**src/rtl/wts_timer_pkg.sv**
```systemverilog
// Shared constants for the multi-channel sound-chip timer: channel modes and
// the layout of each channel's 8-bit status byte.
package wts_timer_pkg;

  localparam int STS_W        = 8;
  localparam int STS_PEND_N   = 7;
  localparam int STS_OVF      = 6;
  localparam int STS_ADDR_LSB = 0;

  typedef enum logic [1:0] {
    MODE_EVENT    = 2'b00,
    MODE_ONESHOT  = 2'b01,
    MODE_PERIODIC = 2'b10,
    MODE_OFF      = 2'b11
  } mode_e;

  function automatic logic is_countdown(input mode_e m);
    return (m == MODE_ONESHOT) || (m == MODE_PERIODIC);
  endfunction

endpackage

```
**src/rtl/wts_timer_channel.sv**
```systemverilog
// One timer channel: countdown counter with running flag, pending/overflow
// flags and captured wave address. Clear beats fire; load beats decrement.
module wts_timer_channel
  import wts_timer_pkg::*;
#(
  parameter int CNT_W  = 12,
  parameter int ADDR_W = 2
) (
  input  logic              clk,
  input  logic              nreset,
  input  logic              tick_i,
  input  logic              trigger_i,
  input  logic [ADDR_W-1:0] address_i,
  input  logic              enable_i,
  input  logic [1:0]        mode_i,
  input  logic [CNT_W-1:0]  reload_i,
  input  logic              load_i,
  input  logic              clear_i,
  output logic [STS_W-1:0]  status_o,
  output logic [CNT_W-1:0]  count_o,
  output logic              pending_n_o
);

  mode_e             mode;
  logic              fire;
  logic [CNT_W-1:0]  cnt_q, cnt_d;
  logic              run_q, run_d;
  logic              pend_n_q, pend_n_d;
  logic              ovf_q, ovf_d;
  logic [ADDR_W-1:0] addr_q, addr_d;

  assign mode = mode_e'(mode_i);

  always_comb begin
    cnt_d = cnt_q;
    run_d = run_q;
    fire  = 1'b0;
    // Load is a register write and takes effect regardless of mode/enable.
    if (load_i) begin
      cnt_d = reload_i;
      run_d = (reload_i != '0);
    end else if (enable_i && is_countdown(mode) && tick_i && run_q && (cnt_q != '0)) begin
      cnt_d = cnt_q - CNT_W'(1);
      if (cnt_q == CNT_W'(1)) begin
        fire = 1'b1;
        if (mode == MODE_PERIODIC) cnt_d = reload_i;
        else                       run_d = 1'b0;
      end
    end
    if (enable_i && (mode == MODE_EVENT) && trigger_i) fire = 1'b1;
  end

  always_comb begin
    pend_n_d = pend_n_q;
    ovf_d    = ovf_q;
    addr_d   = addr_q;
    if (clear_i) begin
      pend_n_d = 1'b1;
      ovf_d    = 1'b0;
    end else if (fire) begin
      ovf_d    = ovf_q | ~pend_n_q;
      pend_n_d = 1'b0;
      addr_d   = address_i;
    end
  end

  always_ff @(posedge clk or negedge nreset) begin
    if (!nreset) begin
      cnt_q    <= '0;
      run_q    <= 1'b0;
      pend_n_q <= 1'b1;
      ovf_q    <= 1'b0;
      addr_q   <= '0;
    end else begin
      cnt_q    <= cnt_d;
      run_q    <= run_d;
      pend_n_q <= pend_n_d;
      ovf_q    <= ovf_d;
      addr_q   <= addr_d;
    end
  end

  always_comb begin
    status_o                              = '0;
    status_o[STS_PEND_N]                  = pend_n_q;
    status_o[STS_OVF]                     = ovf_q;
    status_o[STS_ADDR_LSB +: ADDR_W]      = addr_q;
  end

  assign count_o     = cnt_q;
  assign pending_n_o = pend_n_q;

endmodule

```
**src/rtl/wts_timer_multi.sv**
```systemverilog
// NUM_CH-channel timer/interrupt block with a single active-low interrupt.
// Optional per-channel interrupt mask enabled by defining WTS_TIMER_MASK_EN.
module wts_timer_multi
  import wts_timer_pkg::*;
#(
  parameter int NUM_CH = 2,
  parameter int CNT_W  = 12,
  parameter int ADDR_W = 2
) (
  input  logic                    clk,
  input  logic                    nreset,
  input  logic                    tick,
  input  logic [NUM_CH-1:0]       event_trigger,
  input  logic [NUM_CH*ADDR_W-1:0] event_address,
  input  logic [NUM_CH-1:0]       reg_enable,
  input  logic [2*NUM_CH-1:0]     reg_mode,
  input  logic [NUM_CH*CNT_W-1:0] reg_reload,
  input  logic [NUM_CH-1:0]       reg_load,
  input  logic [NUM_CH-1:0]       reg_clear,
`ifdef WTS_TIMER_MASK_EN
  input  logic [NUM_CH-1:0]       reg_int_mask,
`endif
  output logic [STS_W*NUM_CH-1:0] status,
  output logic [NUM_CH*CNT_W-1:0] count,
  output logic                    nint
);

  logic [NUM_CH-1:0] pend_n;

  for (genvar i = 0; i < NUM_CH; i++) begin : g_ch
    wts_timer_channel #(
      .CNT_W  (CNT_W),
      .ADDR_W (ADDR_W)
    ) u_ch (
      .clk         (clk),
      .nreset      (nreset),
      .tick_i      (tick),
      .trigger_i   (event_trigger[i]),
      .address_i   (event_address[i*ADDR_W +: ADDR_W]),
      .enable_i    (reg_enable[i]),
      .mode_i      (reg_mode[2*i +: 2]),
      .reload_i    (reg_reload[i*CNT_W +: CNT_W]),
      .load_i      (reg_load[i]),
      .clear_i     (reg_clear[i]),
      .status_o    (status[i*STS_W +: STS_W]),
      .count_o     (count[i*CNT_W +: CNT_W]),
      .pending_n_o (pend_n[i])
    );
  end

  // Pending flags are flops, so the reduction is glitch-free; the mask is a
  // static register level and gates the reduction directly.
`ifdef WTS_TIMER_MASK_EN
  assign nint = &(pend_n | reg_int_mask);
`else
  assign nint = &pend_n;
`endif

endmodule

```
**config.mk**
```make
export PLATFORM = asap7
export DESIGN_NAME = wts_timer_multi
export DESIGN_NICKNAME = d
export VERILOG_FILES = /design/src/rtl/wts_timer_pkg.sv /design/src/rtl/wts_timer_channel.sv /design/src/rtl/wts_timer_multi.sv
export SDC_FILE = /design/constraint.sdc
export NUM_CORES = 1
export LEC_CHECK = 0
export BUFFER_PORTS_ARGS = -buffer_cell BUFx2_ASAP7_75t_R
export CAP_MARGIN = 5
export CORE_ASPECT_RATIO = 1.25
export CORE_MARGIN = 0.75
export CORE_UTILIZATION = 40
export CORNER = WC
export DETAILED_ROUTE_END_ITERATION = 10
export MAX_ROUTING_LAYER = M5
export PLACE_DENSITY_LB_ADDON = 0.05
export SYNTH_ARGS = -nofsm -noshare
export SYNTH_HDL_FRONTEND = slang
export SYNTH_SLANG_ARGS = --single-unit
```
**constraint.sdc**
```tcl
# times in ps, capacitances in fF
create_clock -name clk -period 1170 [get_ports clk]
set_input_delay 292.5 -clock clk [delete_from_list [all_inputs] [get_ports clk]]
set_output_delay 292.5 -clock clk [all_outputs]
set_load 1 [all_outputs]
```
; After elaboration in Yosys (flattened, before gate mapping)
; Index checks and enable logic that the tools add are counted.
[classes]
add_sub_neg = 2
n_eq_ne = 8
muxes = 32
bitwise = 6
reduce_logical = 31
[op_table]
columns = operator, n
row1 = $mux W12, 8
row2 = $reduce_bool A12 Y1, 4
row3 = $eq A12 B1 Y1 const B, 2
row4 = $mux W1, 24
row5 = $sub A12 B1 Y12 const B, 2
row6 = $logic_and A1 B1 Y1, 12
row7 = $reduce_bool A2 Y1, 6
row8 = $reduce_and A2 Y1, 3
row9 = $reduce_and A3 Y1, 2
row10 = $eq A2 B1 Y1 const B, 2
row11 = $eq A2 B2 Y1 const B, 2
row12 = $logic_not A2 Y1, 2
row13 = $ne A2 B2 Y1 const B, 2
row14 = $not A1 Y1, 4
row15 = $logic_or A1 B1 Y1, 2
row16 = $or A1 B1 Y1, 2
[word_totals]
register_bits = 34
inputBits = 43
out_inout_bits = 41
word_cells = 89

; Logic depth before layout (Yosys ltp)
; Gate-level depths: netlist of the first run.
[logic_depth]
ltp_word = 11
depth_mapped = 7
mapped_depth_nobuf = 5

; Hierarchy
; Synthesis of the first run repeated with hierarchy kept, for this count alone.
[hier_totals]
cells_unflattened = 285
hier_area_um2 = 37.121
[by_module_without_submodules]
columns = module, n_inst, cells_each, area_per_inst_um2, seq_area_each_um2
row1 = wts_timer_channel, 2, 142, 18.487, 6.444
row2 = wts_timer_multi, 1, 1, 0.146, 0.000

; Worst setup path before layout of the first run
; No wires, ideal clock.
[synth_timing]
path_type = input -> register
start = input reg_mode[0]
end = register g_ch[0].u_ch.cnt_q[10]
setup_ps = 39.0
t_arrival_ps = 557.2
t_required_ps = 1131.0
path_slack_ps = 573.9
stages = 6
path_cell_list = XNOR2x2 > OR3x1 > OAI21x1 > BUFx3 > OAI21x1 > AOI22x1
[synth_via]
elab_chain_cells = 7
elab_cells_between_ends = 12
[synth_rtl]
columns = element, line_no
row1 = from (decl), wts_timer_multi.sv:16  ; input logic [2*NUM_CH-1:0] reg_mode,
row2 = $eq A2 B1 Y1 / $eq A2 B2 Y1 (equally long branches), "wts_timer_pkg.sv:18, wts_timer_channel.sv:46"
row3 = $logic_or A1 B1 Y1, wts_timer_pkg.sv:18  ; return (m == MODE_ONESHOT) || (m == MODE_PERIODIC);
row4 = $logic_and A1 B1 Y1 (4 in a row), wts_timer_channel.sv:42  ; end else if (enable_i && is_countdown(mode) && tick_i && run_q && (cnt_q != '0)) begin
row5 = $reduce_bool A2 Y1 (no line), -
row6 = to (signal assigned), wts_timer_channel.sv:75  ; cnt_q <= cnt_d;
row7 = to (decl), wts_timer_channel.sv:26  ; logic [CNT_W-1:0] cnt_q, cnt_d;
; Parallel ways exist; a longest one is shown, timed or not. The select of a mux whose other input is x is not followed.
; A chain may end at the register's enable or synchronous reset.

; Worst setup path after layout of the first run
[layout_timing]
start = register g_ch[1].u_ch.cnt_q[0]
end = output count[12]
[layout_lines]
columns = element, line_no
row1 = from (decl), wts_timer_channel.sv:26
row2 = from (signal assigned), wts_timer_channel.sv:75
row3 = to (decl), wts_timer_multi.sv:24  ; output logic [NUM_CH*CNT_W-1:0] count,
; No word-level cell between the ends.

==> results of run 1 <==
[placed cells by master, fill, tap and decap left out, types with 6 or more instances in the layout]
cell         synthesis  layout
BUFx2               16      81
INVx1               46      46
AO21x1              34      34
DFFASRHQNx1         34      34
TIEHIx1              1      34
AND3x1              11      11
OAI21x1             11      11
AND4x1              10      10
AO22x2              10      10
NAND2x1              9       9
AND2x2               8       8
AO22x1               8       8
TIELOx1              1       8
AOI211x1             7       7
AOI22x1              7       7
OR5x1                7       7
OA211x2              6       6
[state kept, by name (all words and copies together), names as in the netlist]
| register | flops |
|---|---|
| g_ch.u_ch.ovf_q | 2 |
| g_ch.u_ch.count_o | 24 |
| g_ch.u_ch.run_q | 2 |
| g_ch.u_ch.addr_q | 4 |
| g_ch.u_ch.pending_n_o | 2 |
[how the worst max path moves through the flow]
stage	start	end	slack (ps)	depth (start not counted)
after floorplan	reg_mode[0]	g_ch[0].u_ch.count_o[10]	574	6
after global placement	reg_mode[1]	g_ch[0].u_ch.count_o[0]	498	6
after detailed placement	reg_mode[1]	g_ch[0].u_ch.count_o[0]	491	6
after CTS	g_ch[1].u_ch.count_o[0]	count[12]	567	2
after global routing	g_ch[1].u_ch.count_o[0]	count[12]	553	2
final	g_ch[1].u_ch.count_o[0]	count[12]	574	2
[worst reg2reg max path: stages, from the launching register on]
cell	delay, ps
DFFASRHQNx1	132
AND4x1	114
NAND3x1	37
AO21x1	103
OA211x2	104
AOI21x1	20
[area by class of cell]
class                   count  area, um2  share of cell area
clock buffers               7      0.744              0.0167
well taps                  78       2.27              0.0511
clock inverters             1     0.0875             0.00196
flip-flops and latches     34       12.9               0.289
multi-input cells         166       19.0               0.427
inverters                  48       2.13              0.0478
repair buffers             76       5.54               0.124
tie cells                  42       1.84              0.0413
[per-layer routing]
| layer | track usage | vias to the layer above | share of wire |
|---|---|---|---|
| M1 | - | 1131 | - |
| M2 | 0.174 | 1628 | 0.37 |
| M7 | - | - | 0 |
| M6 | - | 0 | 0 |
| M3 | 0.189 | 137 | 0.52 |
| M5 | 0.0328 | 0 | 0.046 |
| M4 | 0.0243 | 52 | 0.056 |
[logic make-up after synthesis]
group / count (synthesis)
flip-flops: 34
AO/OA/AOI/OAI: 98
buffers and inverters: 73
other: 2
XOR/XNOR: 2
AND/OR/NAND/NOR: 66
[power groups by stage]
stage	clock [mW]	combinational, mW	sequential, mW
after detailed placement	0	0.0280	0.0335
after global placement	0	0.0280	0.0335
after global routing	0.0195	0.0296	0.0332
after floorplan	0	0.0213	0.0318
after CTS	0.0187	0.0281	0.0328
final	0.0181	0.0279	0.0328
[per-stage QoR]
step | total power, mW | hold slack, ps
finish | 0.0789 | 95.2
global route | 0.0823 | 100
CTS | 0.0795 | 96.8
detailed placement | 0.0615 | 97.8
global placement | 0.0614 | 97.2
floorplan | 0.0531 | 88.8
==> impl_metrics.csv, run 1 <==
group,metric,value,unit
detailed_routing,wl_m4,47,um
worst_setup_path,cp_top_family,"flip-flops",
logic_synthesis,synthArstFlopShare,1.00,
worst_setup_path,crit_buf_inv,2,
logic_synthesis,yosysMostFrequentCell,"INVx1",
global_route,grt_util_all_layers,0.113,
logic_synthesis,synth-simple-area-share,0.195,
worst_setup_path,rr_worst_depth,5,
global_route,grt_pass1_vias,2954,
clocking,clockBufferDepth,2,
global_route,grt_overflow,0,
logic_synthesis,syn_area,36.3,um2
place,gp_congestion,0.623,
logic_synthesis,yosysSeqAreaShare,0.355,
hold_path,hold_depth,1,
logic_synthesis,synth.top_cell.area_share,0.355,
pwr,seq_power_share,0.416,
finish,drive_above_1_share,0.324,
sta,relSlewSlack,0.281,
worst_setup_path,regToRegEndpoint,"g_ch[1].u_ch.count_o[0]",
worst_setup_path,max_stage_delay,133,ps
finish,finalNonFillerCells,452,
worst_setup_path,end_kind,"output port",
worst_setup_path,reg2reg_slack,637,ps
clocking,root_buffer,"BUFx2",
logic_synthesis,syn_area_per_cell,0.132,um2
place,dpl_worst_slack,491,ps
pwr,ir_drop,0.457,mV
pwr,power_frac_comb,0.354,
detailed_routing,routedWlPerCell,1.84,um
logic_synthesis,synth_xor_area_frac,0.00882,
clocking,cts.sinks,34,
global_route,grt_start_max_net_pins,23,
die,die_h,12.2,um
detailed_routing,initialDrtViolationCount,78,
place,hpwl,668,um
run,cap_violations,0,
sta,finalSetupTns,0,ps
sta,setup_viol,0,
finish,n_antenna_cell,0,
detailed_routing,drt-m2-wl,310,um
clocking,cts_tree,"built",
logic_synthesis,ys_dominant_reg_cell,"DFFASRHQNx1",
sta,grt_setup_unrepaired,"no",
hold_path,min_from,"g_ch[0].u_ch.pending_n_o",
pwr,leakage,380,nW
die,initial_core_util,0.407,
logic_synthesis,synth_area_leaders,"DFFASRHQNx1 (35%), AO21x1 (8.2%), INVx1 (5.5%)",
clocking,postCtsSetupRepairBufs,0,
finish,fin_area,44.5,um2
detailed_routing,drc,0,
sta,fmax,1680,MHz
global_route,grt_pass1_wl,1360,um
clocking,clk_pin_slew,53,ps
logic_synthesis,synthTopCellsByCount,"INVx1 (46), AO21x1 (34), DFFASRHQNx1 (34)",
sta,finalMaxSlewViolations,0,
worst_setup_path,critPathKind,"reg2out",
sta,fin_crit,596,ps
detailed_routing,finalWirelength,833,um
pwr,switching_share,0.363,
sta,setup_ws,574,ps
clocking,cts_hold_buf,0,
finish,areaGrowthSynthToFinish,22.5,%
worst_setup_path,rr_startpoint,"g_ch[1].u_ch.count_o[1]",
detailed_routing,drtPass1Iterations,3,
sta,fin_crit_sh,0.510,
logic_synthesis,synth_warnings,1,
finish,nNetsFinal,416,
logic_synthesis,synth_adder_area_share,0,
sta,finalClockSkew,8.67,ps
run_status,outcome,"complete, no violations",
hold_path,whs_endpoint,"g_ch[0].u_ch.pending_n_o",
die,floorplan.die_area,122,um2
clocking,cts_made_buffers,5,
clocking,clkLatencyLatePin,79,ps
detailed_routing,dr_wl_m3,437,um
hold_path,hold_path_class,"reg2reg",
sta,tightest_slew,230,ps
detailed_routing,routed_via_density,6.52,
logic_synthesis,synth_compound_area_frac,0.320,
logic_synthesis,ys_seq_elements,34,
finish,postLayoutCoreUtil,0.499,
sta,hold_viol,0,
detailed_routing,dr_total_vias,2948,
die,die_width,10.0,um
logic_synthesis,synth_comb_area_leader,"compound AO/OA/AOI/OAI gates",
place,placed_area,43.7,um2
worst_setup_path,worstPathArrival,304,ps
detailed_routing,ant_nets,0,
die,core-area,89.3,um2
pwr,powerDensity,1770,nW/um2
worst_setup_path,crit_required,878,ps
logic_synthesis,synthCells,275,
finish,n_fill_cell,564,
pwr,p_switching,0.0286,mW
clocking,cts-resized-gates,0,
place,dp_cells,444,
die,io-pin-count,84,
logic_synthesis,synth_top_area_cell,"DFFASRHQNx1",
pwr,p_int,0.0499,mW
worst_setup_path,critical_path.cell_chain,"INVx1 > BUFx2",
worst_setup_path,cp-start-kind,"flop",
die,row_count,39,
clocking,htree_levels,2,
place,portBuffers,75,
pwr,clockPowerShare,0.229,
logic_synthesis,ys_types,36,
worst_setup_path,cp_max_fo,6,
worst_setup_path,worst_path_max_delay_cell,"DFFASRHQNx1",
Power figures use the tool's default switching activity.
==> run 2, diff against run 1 <==
Settings changed: ABC_AREA set to 1.
Clock period 1170 ps to 595 ps, I/O delays scaled along.
==> impl_metrics.csv, run 2 <==
group,metric,value,unit
run,cap_violations,0,
pwr,clockPowerShare,0.238,
die,die_width,10.4,um
worst_setup_path,worstPathArrival,551,ps
die,initial_core_util,0.406,
clocking,cts-resized-gates,0,
finish,mostFrequentLayoutCells,"BUFx2 (78), INVx1 (63), OAI21x1 (57)",
clocking,cts_hold_buf,0,
finish,largest_register_ffs,24,
pwr,powerDensity,3560,nW/um2
pwr,ir_drop,1.34,mV
logic_synthesis,synthTopCellsByCount,"INVx1 (63), OAI21x1 (57), NAND2x1 (49)",
die,io-pin-count,84,
finish,multi_input_area,22.2,um2
clocking,postCtsSetupRepairBufs,0,
place,portBuffers,75,
detailed_routing,drtPass1Iterations,2,
die,floorplan.die_area,133,um2
clocking,htree_levels,2,
sta,setup_viol,0,
clocking,cts_made_buffers,5,
logic_synthesis,syn_area,40.0,um2
detailed_routing,ant_nets,0,
global_route,grt_start_max_net_pins,35,
worst_setup_path,rr_startpoint,"g_ch[0].u_ch.count_o[0]",
die,row_count,41,
pwr,leakage,421,nW
worst_setup_path,crit_required,646,ps
logic_synthesis,synth_area_leaders,"DFFASRHQNx1 (32%), OAI21x1 (17%), NAND2x1 (11%)",
finish,n_antenna_cell,0,
logic_synthesis,synthArstFlopShare,1.00,
sta,hold_viol,0,
detailed_routing,dr_wl_m3,389,um
detailed_routing,finalWirelength,769,um
logic_synthesis,synthCells,332,
finish,postLayoutCoreUtil,0.499,
pwr,p_switching,0.0665,mW
worst_setup_path,end_kind,"flop",
sta,finalMaxSlewViolations,0,
place,hpwl,618,um
global_route,grt_overflow,0,
global_route,grt_pass1_wl,1280,um
pwr,p_int,0.108,mW
detailed_routing,dr_total_vias,2954,
detailed_routing,routed_via_density,5.67,
pwr,seq_power_share,0.350,
logic_synthesis,synth.top_cell.area_share,0.322,
sta,relSlewSlack,0.234,
hold_path,min_from,"g_ch[0].u_ch.ovf_q",
logic_synthesis,ys_seq_elements,34,
sta,grt_setup_unrepaired,"no",
logic_synthesis,synth_warnings,1,
clocking,clockBufferDepth,2,
clocking,root_buffer,"BUFx4",
finish,seqCellArea,12.9,um2
worst_setup_path,critPathLaunch,"g_ch[0].u_ch.count_o[0]",
detailed_routing,drt-m2-wl,291,um
logic_synthesis,ys_dominant_reg_cell,"DFFASRHQNx1",
run_status,outcome,"complete, no violations",
logic_synthesis,syn_area_per_cell,0.121,um2
finish,n_fill_cell,645,
sta,fmax,2000,MHz
sta,finalClockSkew,5.23,ps
global_route,grt_util_all_layers,0.0971,
logic_synthesis,ys_types,29,
finish,nNetsFinal,481,
finish,drive_above_1_share,0.280,
worst_setup_path,critPathKind,"reg2reg",
finish,layout.cells.most_common,"BUFx2",
hold_path,hold_path_class,"reg2reg",
worst_setup_path,cp-start-kind,"flop",
detailed_routing,wl_m4,40,um
global_route,grt_pass1_vias,3009,
pwr,switching_share,0.380,
clocking,cts.sinks,34,
sta,tightest_slew,245,ps
logic_synthesis,synth_top_area_cell,"DFFASRHQNx1",
sta,fin_crit,500,ps
detailed_routing,routedWlPerCell,1.48,um
clocking,clk_pin_slew,34,ps
finish,areaGrowthSynthToFinish,22.9,%
sta,finalSetupTns,0,ps
pwr,power_frac_comb,0.411,
place,gp_congestion,0.622,
worst_setup_path,cp_max_fo,23,
die,die_h,12.7,um
clocking,clkLatencyLatePin,81,ps
detailed_routing,drc,0,
logic_synthesis,yosysMostFrequentCell,"INVx1",
detailed_routing,initialDrtViolationCount,51,
sta,fin_crit_sh,0.840,
logic_synthesis,yosysSeqAreaShare,0.322,
die,core-area,98.6,um2
clocking,cts_tree,"built",
==> run 2: cell count changes after synthesis, moves of 10 or more <==
cell     before  now
AO21x1       34   17
INVx1        46   63
OAI21x1      11   57
AO22x2       10    0
NAND2x1       9   49
NOR2x1        3   26
==> run 2: power groups by stage <==
stage,Combinational (mW),Clock [mW],Sequential [mW]
finish,0.0719,0.0417,0.0613
CTS,0.0728,0.0427,0.0614
global route,0.0766,0.0449,0.0620
floorplan,0.0556,0,0.0617
global placement,0.0723,0,0.0624
detailed placement,0.0725,0,0.0626
==> run 2: layout make-up <==
| cell class | instances | share of cell area |
|---|---|---|
| inverters | 70 | 0.0661 |
| well taps | 82 | 0.0486 |
| clock buffers | 8 | 0.0196 |
| repair buffers | 78 | 0.116 |
| flip-flops and latches | 34 | 0.262 |
| tie cells | 42 | 0.0373 |
| multi-input cells | 207 | 0.451 |
==> run 2: path summary, 6_finish.rpt <==
check	end	slack (ps)	cells past startpoint
min in group asynchronous	g_ch[1].u_ch.count_o[3]	114	1
worst max-delay path	g_ch[0].u_ch.count_o[9]	95	7
worst max register to register	g_ch[0].u_ch.count_o[9]	95	7
worst min-delay path	g_ch[0].u_ch.ovf_q	82	1
worst min register to register	g_ch[0].u_ch.ovf_q	82	1
max in group asynchronous	g_ch[1].u_ch.pending_n_o	375	1
==> run 2: per-stage QoR <==
step | power, mW | area [um2] | cells | hold slack (ps) | setup WS (ps)
6_report | 0.175 | 49.2 | 521 | 82.4 | 94.9
5_1_grt | 0.184 | 49.2 | 521 | 84.8 | 71.8
4_1_cts | 0.177 | 49.2 | 521 | 82.9 | 96.1
3_5_place_dp | 0.135 | 48.2 | 513 | 82.7 | 98.6
3_3_place_gp | 0.135 | 48.2 | 513 | 81.5 | 108
2_1_floorplan | 0.117 | 41.8 | 372 | 78.6 | 143
==> run 2: routing by layer <==
layer  global-route usage  part of all wire  vias up
M7                      -                 0        -
M3                  0.160              0.51      141
M4                 0.0201             0.052       60
M6                      -                 0        0
M1                      -                 -     1190
M2                  0.149              0.38     1563
M5                 0.0332             0.061        0
==> run 2: cell families after synthesis <==
| group | after synthesis | synth area share |
|---|---|---|
| AND/OR/NAND/NOR | 112 | 0.273 |
| other | 2 | 0.00218 |
| flip-flops | 34 | 0.322 |
| AO/OA/AOI/OAI | 83 | 0.232 |
| buffers and inverters | 89 | 0.122 |
| XOR/XNOR | 12 | 0.0481 |
==> run 2: worst max-delay path: stages, from the launching register on <==
cell and delay, ps:
DFFASRHQNx1 123, NAND2x1 52, NOR2x1 51, NAND2x2 47, OAI21x1 30, AND2x2 86, AO21x1 53, OAI21x1 19
==> run 3, diff against run 2 <==
Settings changed: ABC_AREA 1 to 0.
Clock period 595 ps to 427 ps, I/O delays scaled along.
==> impl_metrics.csv, run 3 (synthesis results as in run 1) <==
group,metric,value,unit
run_status,outcome,"complete, no violations",
global_route,use_m3,0.204,
global_route,grt_pass1_wl,1410,um
clocking,cts_hold_buf,0,
finish,drive_above_1_share,0.409,
pwr,ir_drop,1.25,mV
detailed_routing,initialDrtViolationCount,31,
worst_setup_path,critical_path.cell_chain,"AND4x2 > AND5x2 > BUFx3 > AND4x2 > OA211x2 > AO21x1",
worst_setup_path,end_kind,"flop",
place,gp_congestion,0.641,
sta,finalClockSkew,7.34,ps
global_route,grt_busiest_layer,"M3",
die,die_h,12.2,um
clocking,htree_levels,2,
place,portBuffers,75,
detailed_routing,dr_wl_m3,467,um
sta,relSlewSlack,0.543,
finish,nNetsFinal,463,
global_route,grt_overflow,0,
detailed_routing,ant_nets,0,
finish,layout.cells.most_common,"BUFx2",
global_route,grt_pass1_vias,3124,
place,dp_cells,485,
clocking,clkLatencyLatePin,78,ps
global_route,grtUsagem4,0.0267,
detailed_routing,routedWlPerCell,1.73,um
global_route,grt_start_max_net_pins,19,
sta,finalMaxSlewViolations,0,
sta,fin_crit_sh,0.980,
worst_setup_path,cp-start-kind,"flop",
detailed_routing,finalWirelength,863,um
place,hpwl,711,um
worst_setup_path,cp_top_family,"simple AND/OR/NAND/NOR gates",
die,initial_core_util,0.407,
worst_setup_path,worst_path_max_delay_cell,"DFFASRHQNx1",
worst_setup_path,worstPathArrival,469,ps
global_route,grt_use_m2,0.177,
pwr,switching_share,0.352,
clocking,cts.sinks,34,
clocking,cts_tree,"built",
detailed_routing,dr_total_vias,3130,
pwr,power_frac_comb,0.421,
worst_setup_path,cp_max_fo,4,
clocking,cts_made_buffers,5,
worst_setup_path,crit_buf_inv,1,
run,cap_violations,0,
detailed_routing,routed_via_density,6.27,
detailed_routing,drc,0,
sta,fmax,2390,MHz
detailed_routing,drtPass1Iterations,3,
pwr,clockPowerShare,0.216,
global_route,grt_util_all_layers,0.119,
clocking,root_buffer,"BUFx2",
clocking,clk_pin_slew,51,ps
sta,tightest_slew,146,ps
finish,mostFrequentLayoutCells,"BUFx2 (121), INVx1 (46), DFFASRHQNx1 (34), TIEHIx1 (34), AO21x1 (32)",
finish,areaGrowthSynthToFinish,33.0,%
die,io-pin-count,84,
die,floorplan.die_area,122,um2
pwr,powerDensity,4740,nW/um2
pwr,p_switching,0.0807,mW
detailed_routing,drt-m2-wl,299,um
worst_setup_path,max_stage_delay,98,ps
finish,largest_register_ffs,24,
die,row_count,39,
detailed_routing,wl_m4,58,um
sta,fin_crit,418,ps
pwr,seq_power_share,0.363,
pwr,p_int,0.148,mW
finish,finalNonFillerCells,499,
die,die_width,10.0,um
hold_path,hold_path_class,"in2async",
worst_setup_path,crit_required,478,ps
pwr,leakage,449,nW
die,core-area,89.3,um2
sta,setup_viol,0,
worst_setup_path,cp_common_cell,"AND4x2",
sta,hold_viol,0,
finish,n_antenna_cell,0,
clocking,clockBufferDepth,2,
sta,holdWs,34.1,ps
worst_setup_path,critPathKind,"reg2reg",
==> run 3: layout make-up <==
cell class / count / area, um2
clock buffers: 8 / 0.816
inverters: 48 / 2.13
repair buffers: 123 / 9.32
fillers: 551 / 40.9
flip-flops and latches: 34 / 12.9
tie cells: 42 / 1.84
multi-input cells: 166 / 19.1
well taps: 78 / 2.27
==> run 3: power groups by stage <==
| stage | clock, mW | sequential (mW) | combinational (mW) |
|---|---|---|---|
| 5_1_grt | 0.0535 | 0.0841 | 0.102 |
| 6_report | 0.0495 | 0.0832 | 0.0965 |
| 2_1_floorplan | 0 | 0.0870 | 0.0579 |
| 4_1_cts | 0.0509 | 0.0837 | 0.0949 |
| 3_5_place_dp | 0 | 0.0855 | 0.0945 |
| 3_3_place_gp | 0 | 0.0854 | 0.0945 |
==> run 3: per-stage QoR <==
stage	setup TNS, ps	power, mW	setup slack (ps)	util	cell area (um2)
3_5_place_dp	0	0.180	2.56	0.526	46.9
4_1_cts	0	0.229	0.440	0.535	47.8
2_1_floorplan	-1.48	0.145	-1.48	-	38.1
6_report	0	0.229	8.72	0.542	48.3
5_1_grt	-0.183	0.240	-0.183	0.542	48.3
3_3_place_gp	0	0.180	5.55	0.526	46.9
==> run 3: final timing paths <==
path	startpoint	end	slack [ps]	depth (start not counted)
setup reg to reg	g_ch[1].u_ch.count_o[9]	g_ch[1].u_ch.addr_q[0]	9	6
setup / recovery	g_ch[1].u_ch.count_o[9]	g_ch[1].u_ch.addr_q[0]	9	6
hold reg to reg	g_ch[0].u_ch.pending_n_o	g_ch[0].u_ch.pending_n_o	96	1
max in group asynchronous	nreset	g_ch[0].u_ch.count_o[9]	268	2
min in group clk	reg_reload[18]	g_ch[1].u_ch.count_o[6]	54	3
hold / removal	nreset	g_ch[1].u_ch.run_q	34	1
==> run 3: what timing repair did <==
item                       4_1_cts  5_1_grt
gates resized for setup          0        4
setup endpoints to repair        0       10
setup buffers                    0        6
==> run 3: worst register-to-register path, stage delays in order (launching register included) <==
cell         delay, ps
DFFASRHQNx1         98
AND4x2              62
AND5x2              69
BUFx3               34
AND4x2              61
OA211x2             43
AO21x1              23
==> run 3: per-layer routing <==
layer | vias up | share of wire
M1 | 1225 | -
M2 | 1676 | 0.35
M3 | 179 | 0.54
M4 | 50 | 0.067
M5 | 0 | 0.044
M6 | 0 | 0
M7 | - | 0
